<file path="config.mk">
export PLATFORM = asap7
export DESIGN_NAME = matvec_engine
export DESIGN_NICKNAME = d
export VERILOG_FILES = /design/src/rtl/matvec_engine.sv
export SDC_FILE = /design/constraint.sdc
export NUM_CORES = 2
export LEC_CHECK = 0
export BUFFER_PORTS_ARGS = -buffer_cell BUFx2_ASAP7_75t_R
export CAP_MARGIN = 15
export CORE_ASPECT_RATIO = 0.9
export CORE_MARGIN = 2
export CORE_UTILIZATION = 55
export CORNER = BC
export CTS_CLUSTER_SIZE = 14
export DETAILED_ROUTE_END_ITERATION = 10
export HOLD_SLACK_MARGIN = 15.0
export PLACE_DENSITY_LB_ADDON = 0.3
export SLEW_MARGIN = 30
export SYNTH_ARGS = -nofsm -noshare
export SYNTH_HDL_FRONTEND = slang
export SYNTH_SLANG_ARGS = --single-unit
</file>
<file path="constraint.sdc">
# times in ps, capacitances in fF
create_clock -name clk -period 2920 [get_ports clk]
set_input_delay 146 -clock clk [delete_from_list [all_inputs] [get_ports clk]]
set_output_delay 146 -clock clk [all_outputs]
set_load 5 [all_outputs]
</file>
<file path="src/rtl/matvec_engine.sv">
`default_nettype none
// ============================================================================
// Module      : matvec_engine
// Description : N x N matrix times N-vector engine (C = A x B). Fetches the
//               N rows of A and the vector B over an Avalon-MM read master,
//               then sweeps one column per cycle across N parallel MAC lanes.
//               Results stay on c_out until the next accepted start.
// Revision    : 1.0 - initial release
// ============================================================================
module matvec_engine #(
  parameter int N          = 8,
  parameter int DATA_WIDTH = 8,
  parameter int ACC_WIDTH  = 2*DATA_WIDTH+$clog2(N),
  parameter int ADDR_WIDTH = 32
) (
  input  logic                      clk,
  input  logic                      rst_n,
  input  logic                      start,
  input  logic                      signed_mode,
  input  logic [ADDR_WIDTH-1:0]     base_addr,
  output logic [ADDR_WIDTH-1:0]     mm_address,
  output logic                      mm_read,
  input  logic [N*DATA_WIDTH-1:0]   mm_readdata,
  input  logic                      mm_readdatavalid,
  input  logic                      mm_waitrequest,
  output logic [N*ACC_WIDTH-1:0]    c_out,
  output logic                      busy,
  output logic                      done,
  output logic [1:0]                current_state
);

  // Counters span 0..N+1 words; column counter spans 0..N-1.
  localparam int CNT_W = $clog2(N+2);
  localparam int COL_W = $clog2(N);
  // Products are formed at a width that holds both the full product and the
  // accumulator, so the low ACC_WIDTH bits are the correctly extended product.
  localparam int EXT_W = (ACC_WIDTH > 2*DATA_WIDTH) ? ACC_WIDTH : 2*DATA_WIDTH;

  localparam logic [CNT_W-1:0] C_WORDS    = CNT_W'(N+1);
  localparam logic [CNT_W-1:0] C_LAST_RSP = CNT_W'(N);
  localparam logic [COL_W-1:0] C_LAST_COL = COL_W'(N-1);

  typedef enum logic [1:0] {
    S_IDLE    = 2'd0,
    S_FETCH   = 2'd1,
    S_COMPUTE = 2'd2
  } state_t;

  state_t                   r_state;
  state_t                   w_state_next;
  logic [CNT_W-1:0]         r_issue_cnt;
  logic [CNT_W-1:0]         r_rsp_cnt;
  logic [COL_W-1:0]         r_col;
  logic [ADDR_WIDTH-1:0]    r_base;
  logic                     r_signed;
  logic                     r_done;
  logic [N*DATA_WIDTH-1:0]  r_rows [0:N];
  logic [ACC_WIDTH-1:0]     r_acc  [N];
  logic [ACC_WIDTH-1:0]     w_prod [N];

  logic                     w_start_ok;
  logic                     w_issue;
  logic                     w_accept;
  logic                     w_capture;
  logic                     w_last_rsp;
  logic                     w_last_col;
  logic [DATA_WIDTH-1:0]    w_b;
  logic [EXT_W-1:0]         w_b_ext;

  assign w_start_ok = (r_state == S_IDLE) && start;
  assign w_issue    = (r_state == S_FETCH) && (r_issue_cnt < C_WORDS);
  assign w_accept   = w_issue && !mm_waitrequest;
  // Responses outside FETCH or beyond the N+1 expected words are dropped.
  assign w_capture  = (r_state == S_FETCH) && mm_readdatavalid && (r_rsp_cnt < C_WORDS);
  assign w_last_rsp = w_capture && (r_rsp_cnt == C_LAST_RSP);
  assign w_last_col = (r_state == S_COMPUTE) && (r_col == C_LAST_COL);

  assign mm_read       = w_issue;
  assign mm_address    = w_issue ? (r_base + ADDR_WIDTH'(r_issue_cnt)) : '0;
  assign busy          = (r_state != S_IDLE);
  assign done          = r_done;
  assign current_state = r_state;

  // State register
  always_ff @(posedge clk or negedge rst_n) begin
    if (!rst_n) r_state <= S_IDLE;
    else        r_state <= w_state_next;
  end

  // Next-state decode
  always_comb begin
    w_state_next = r_state;
    case (r_state)
      S_IDLE:    if (start)      w_state_next = S_FETCH;
      S_FETCH:   if (w_last_rsp) w_state_next = S_COMPUTE;
      S_COMPUTE: if (w_last_col) w_state_next = S_IDLE;
      default:                   w_state_next = S_IDLE;
    endcase
  end

  // Run configuration, request/response counters and column index
  always_ff @(posedge clk or negedge rst_n) begin
    if (!rst_n) begin
      r_issue_cnt <= '0;
      r_rsp_cnt   <= '0;
      r_col       <= '0;
      r_base      <= '0;
      r_signed    <= 1'b0;
    end else if (w_start_ok) begin
      r_issue_cnt <= '0;
      r_rsp_cnt   <= '0;
      r_col       <= '0;
      r_base      <= base_addr;
      r_signed    <= signed_mode;
    end else begin
      if (w_accept)                r_issue_cnt <= r_issue_cnt + CNT_W'(1);
      if (w_capture)               r_rsp_cnt   <= r_rsp_cnt + CNT_W'(1);
      if (w_last_rsp)              r_col       <= '0;
      else if (r_state == S_COMPUTE) r_col     <= r_col + COL_W'(1);
    end
  end

  // Row storage: slots 0..N-1 hold rows of A, slot N holds B
  always_ff @(posedge clk or negedge rst_n) begin
    if (!rst_n) begin
      for (int r = 0; r <= N; r++) r_rows[r] <= '0;
    end else if (w_capture) begin
      r_rows[r_rsp_cnt] <= mm_readdata;
    end
  end

  // Sticky completion flag, cleared when a new run is accepted
  always_ff @(posedge clk or negedge rst_n) begin
    if (!rst_n)          r_done <= 1'b0;
    else if (w_start_ok) r_done <= 1'b0;
    else if (w_last_col) r_done <= 1'b1;
  end

  assign w_b     = r_rows[N][r_col*DATA_WIDTH +: DATA_WIDTH];
  assign w_b_ext = r_signed ? {{(EXT_W-DATA_WIDTH){w_b[DATA_WIDTH-1]}}, w_b}
                            : {{(EXT_W-DATA_WIDTH){1'b0}}, w_b};

  generate
    for (genvar i = 0; i < N; i++) begin : g_lane
      logic [DATA_WIDTH-1:0] w_a;
      logic [EXT_W-1:0]      w_a_ext;
      logic [EXT_W-1:0]      w_full;
      assign w_a       = r_rows[i][r_col*DATA_WIDTH +: DATA_WIDTH];
      assign w_a_ext   = r_signed ? {{(EXT_W-DATA_WIDTH){w_a[DATA_WIDTH-1]}}, w_a}
                                  : {{(EXT_W-DATA_WIDTH){1'b0}}, w_a};
      assign w_full    = w_a_ext * w_b_ext;
      assign w_prod[i] = w_full[ACC_WIDTH-1:0];
      assign c_out[i*ACC_WIDTH +: ACC_WIDTH] = r_acc[i];
    end
  endgenerate

  // Accumulators: cleared on start, one MAC per lane per COMPUTE cycle (wraps)
  always_ff @(posedge clk or negedge rst_n) begin
    if (!rst_n) begin
      for (int i = 0; i < N; i++) r_acc[i] <= '0;
    end else if (w_start_ok) begin
      for (int i = 0; i < N; i++) r_acc[i] <= '0;
    end else if (r_state == S_COMPUTE) begin
      for (int i = 0; i < N; i++) r_acc[i] <= r_acc[i] + w_prod[i];
    end
  end

endmodule
`default_nettype wire

</file>
=== After elaboration in Yosys (flattened, before gate mapping) ===
Index checks and enable logic that the tools add are counted.

* Word-level logic and storage cells: 110
* Register bits: 775
* Output and inout port bits: 189
* Input port bits: 102

* $mul: 8
* Magnitude comparators: 4
* Muxes and demuxes: 28
* Reductions and logical operators: 17
* Bitwise logic cells: 1
* Eq/ne operators: 7
* Shift operators: 9
* Add/sub/neg operators: 12

{| class="wikitable"
|+ Operators with widths
! operator !! number
|-
| bitwise mux 576 bit || 1
|-
| variable part select 64 x 7 -> 8 bit || 9
|-
| 2-to-1 mux 152 bit || 2
|-
| demux 64 bit (select 4 bit) || 1
|-
| 2-to-1 mux 19 bit || 9
|-
| adder 19 bit || 8
|-
| multiplier 19 x 19 -> 19 bit || 8
|-
| 2-to-1 mux 64 bit || 1
|-
| adder 32 x 4 -> 32 bit || 1
|-
| 2-to-1 mux 32 bit || 1
|-
| 2-to-1 mux 4 bit || 4
|-
| nonzero test 2 bit || 5
|-
| 2-to-1 mux 3 bit || 3
|-
| adder 4 x 1 -> 4 bit (second input constant) || 2
|-
| logical AND 1 bit || 8
|-
| less-than comparator 4 bit (second input constant) || 2
|-
| 2-to-1 mux 2 bit || 3
|-
| inequality test 2 bit (second input constant) || 3
|-
| one-hot mux 2 bit (3 select lines) || 1
|-
| >= comparator 5 bit (second input constant) || 1
|-
| less-than comparator 5 x 1 -> 1 bit (second input constant) || 1
|-
| inverter 4 -> 5 bit || 1
|-
| == test 4 bit (second input constant) || 1
|-
| adder 3 x 1 -> 3 bit (second input constant) || 1
|-
| 8 further kinds || 9
|}

=== Longest topological paths before layout ===
* Depth after elaboration: 6
* Depth in mapped cells: 41

=== Worst setup path before layout ===
OpenSTA, ideal clock, no wires.

* Kind: register to register
* Start: register r_col[1]
* End: register r_acc (netlist bit c_out[113])
* Arrival: 1,000.0 ps
* Period minus slack after synthesis: 1,014.8 ps
* Stages on the path, launching flop included: 41
* Slack: 1,905.2 ps
* Cells stage by stage: DFFASRHQNx1 -> BUFx3 -> BUFx2 -> BUFx2 -> BUFx2 -> BUFx2 -> BUFx2 -> BUFx2 -> BUFx3 -> BUFx2 -> BUFx2 -> NAND2x1 -> OA211x2 -> OR3x1 -> OA21x2 -> BUFx2 -> AND2x2 -> FAx1 -> [... 5 more ...] -> XOR2x2 -> FAx1 -> INVx1 -> FAx1 -> OA22x2 -> OA221x2 -> OR2x2 -> MAJx2 -> OA211x2 -> OA33x2 -> OA21x2 -> MAJx2 -> MAJx2 -> MAJx2 -> MAJx2 -> OR3x1 -> AOI211x1 -> AO21x1

* Longest elaborated chain between the ends: 6
* Elaborated cells between the ends (all ways): 8
* Classes of those cells: add/sub (1); mul (1); shift (2); mux (4)

{| class="wikitable"
|+ Ends and longest elaborated chain
! item !! line !! RTL
|-
| start: declaration || 53 || <nowiki>logic [COL_W-1:0] r_col;</nowiki>
|-
| start signal: assignment || 119 || <nowiki>else if (r_state == S_COMPUTE) r_col <= r_col + COL_W'(1);</nowiki>
|-
| variable part select 64 x 7 -> 8 bit, on equally long branches || 148, 139 ||
|-
| 2-to-1 mux 19 bit, on equally long branches || 149, 140 ||
|-
| multiplier 19 x 19 -> 19 bit (*) || 151 || <nowiki>assign w_full = w_a_ext * w_b_ext;</nowiki>
|-
| adder 19 bit (*) || 164 || <nowiki>for (int i = 0; i < N; i++) r_acc[i] <= r_acc[i] + w_prod[i];</nowiki>
|-
| 2-to-1 mux 152 bit (*) || 163 || <nowiki>end else if (r_state == S_COMPUTE) begin</nowiki>
|-
| 2-to-1 mux 152 bit (*) || 161 || <nowiki>end else if (w_start_ok) begin</nowiki>
|-
| end: declaration || 58 || <nowiki>logic [ACC_WIDTH-1:0] r_acc [N];</nowiki>
|}

Mark *: on every way between the ends. The rest lies on a longest branch, timed or not. The select of a mux whose other input is x is not followed.
A chain may end at the register's enable or synchronous reset.

=== Worst setup path after layout ===
* Start: register r_col[0]
* End: register r_acc (netlist bit c_out[131])

The elaborated chain is that of the path after synthesis.

==> flow_metrics.tcl <==
set metrics [dict create \
    synth_most_common_cell "INVx1" \
    ioPinCount 291 \
    gp_congestion 0.598 \
    grt_pass1_wl_um 38400 \
    hp-class "flip-flop to flip-flop" \
    r2r-start "r_col[0]" \
    fin_crit_sh_pct 40.8 \
    coreArea_sq_mm 0.00195 \
    synth_top_area_share_pct 27.1 \
    syn_avg_cell_area_sq_um 0.129 \
    synth_cell_types 46 \
    r2r_cells 30 \
    synthTopCellsByArea "DFFASRHQNx1, FAx1, XNOR2x2, AO21x1, AND2x2" \
    cts_tree "done" \
    crit_type "flip-flop to flip-flop" \
    setup_violations 0 \
    outcome "finished clean" \
    start_kind "flip-flop" \
    max_stage_delay_ps 95 \
    min_to "c_out[132]" \
    worstHoldStart "c_out[132]" \
    yosysTopAreaCell "DFFASRHQNx1" \
    ctsHtreeMaxLevel 2 \
    r2r-end "c_out[131]" \
    dieArea_sq_mm 0.00234 \
    synth-seq-cells 775 \
    cts_resized 0 \
    fin_crit_ps 1192 \
    fin_setup_tns_ps 0 \
    initial_utilization_pct 55.4 \
    numCtsBuffers 61 \
    skew_ps 13.6 \
    worstPathRequired_ps 2981 \
    vias 73560 \
    root_buffer "BUFx16f" \
    slew_viol_final 0 \
    cp.arrival_ps 1254 \
    synth_seq_area_share_pct 27.1 \
    viasPerCell 7.79 \
    whs_ps 43.6 \
    track_usage_pct 12.8 \
    postSynthCellCount 8395 \
    whs_path_depth 1 \
    ys_async_sr_fraction_pct 100 \
    place_hpwl_um 18700 \
    crit_top_cell "MAJx2" \
    fill_cells 9978 \
    first_pass_iters 6 \
    maxCapViolCount 0 \
    rsz0062_at_grt "false" \
    worstMarginPinSlew_ps 233 \
    syn_area_sq_mm 0.00108 \
    drt_iter0_drc 2177 \
    netlist_top_cells_count "INVx1, AO21x1, DFFASRHQNx1" \
    drive_gt1_share_pct 31.7 \
    fmax_mhz 839 \
    die_y_um 46.1 \
    drc 0 \
    crit_slowest_cell "FAx1" \
    cts.clk_slew.worst_paths_ps 11 \
    die_x_um 50.8 \
    area_growth_pct 5.99 \
    first_global_vias 66655 \
    end_kind "flip-flop" \
    clkLatencyLatePin_ps 84 \
    port_buffers 290 \
    synth_top_flop_cell "DFFASRHQNx1" \
    grt_overflow_total 0 \
    clockBufferDepth 3 \
    drtAntennaViolNets 0 \
    numClockSinks 775 \
    routed_wl_um 25400 \
    cp_max_fo 72 \
    grt_max_degree 131 \
    final_nets 9836 \
    timing.reg2reg.setup_slack_ps 1728 \
    cts_hold_buf 0 \
    fp-row-count 155 \
    avgRoutedWirePerCell_um 2.69 \
    hold_viol_final 0 \
    ys_warn_count 1 \
    max-slew-margin-rel_pct 27.2 \
    n_antenna_cell 0 \
    postCtsSetupBuffers 0 \
]
area by class of cell:
| type | instances | area [sq um] | area share, % |
|---|---|---|---|
| inverter | 1217 | 53.3 | 4.64 |
| multi-input combinational | 5866 | 698 | 60.8 |
| tie | 775 | 33.9 | 2.95 |
| clock buffer | 67 | 27.3 | 2.37 |
| clock inverter | 2 | 0.991 | 0.0863 |
| sequential | 775 | 294 | 25.6 |
| tap | 388 | 11.3 | 0.985 |
| timing repair buffer | 352 | 29.6 | 2.58 |
cells in the final DEF, fill, tap and decap left out, types with 41 or more instances in the layout:
master	count
OAI21x1	117
OR3x1	170
DFFASRHQNx1	775
XNOR2x2	646
AOI21x1	45
BUFx2	291
MAJx2	235
AND2x2	748
NAND2x1	475
NOR2x1	722
FAx1	686
BUFx24	57
OR2x2	86
XOR2x2	277
AND3x1	233
BUFx3	41
AO21x1	842
OA21x2	110
TIEHIx1	775
OA211x2	265
INVx1	1213
kinds of logic (layout without fill, tap and decap cells):
group	count (synthesis)	after routing	share of synthesized area (%)
and+or+nand+nor	2538	2538	20.8
buffers and inverters	1753	1638	8.53
AOI/OAI and AO/OA	1484	1484	14.1
xor gates and xnor gates	923	923	13.7
adders and majority gates	921	921	15.8
DFF	775	775	27.1
other	1	775	0.00404
metal layers:
layer / track usage [%] / up-vias / wire length (um)
M1: - / 25286 / -
M2: 31.3 / 42183 / 8570
M3: 25.7 / 5662 / 12200
M4: 4.00 / 413 / 4040
M5: 1.88 / 14 / 588
M6: 0 / 2 / 16
M7: 0 / - / 0
through the flow:
stage	area [sq um]	setup WS, ps	util, %	cells
2_1_floorplan	1120	1905	-	9169
3_3_place_gp	1120	1794	57.2	9363
3_5_place_dp	1120	1779	57.2	9365
4_1_cts	1150	1776	58.6	9434
5_1_grt	1150	1711	58.8	9442
6_report	1150	1728	58.8	9442
how the worst max path moves through the flow:
stage | start | to | slack [ps] | depth (start not counted)
after global placement | r_col[0] | c_out[131] | 1794 | 30
final | r_col[0] | c_out[131] | 1728 | 30
after global routing | r_col[0] | c_out[131] | 1711 | 30
after detailed placement | r_col[0] | c_out[131] | 1779 | 30
after CTS | r_col[0] | c_out[131] | 1776 | 30
after floorplan | r_col[1] | c_out[113] | 1905 | 40
flip-flops by register name (all words and copies together) (netlist names):
name and flops:
r_rows 576, c_out 152, r_base 32, r_issue_cnt 4, r_rsp_cnt 4, r_col 3, current_state 2, done 1
r_signed 1
critical path: cells and delay by family (launching register included):
| kind | cells | cell delay (ps) |
|---|---|---|
| AOI/OAI and AO/OA | 6 | 170 |
| xor gates and xnor gates | 3 | 77 |
| adders and majority gates | 11 | 407 |
| buffers and inverters | 6 | 174 |
| DFF | 1 | 90 |
| and+or+nand+nor | 4 | 160 |
Power is left out: the tool's default activity adds up to more than one toggle a clock period on the data nets, which glitch-free logic cannot reach.
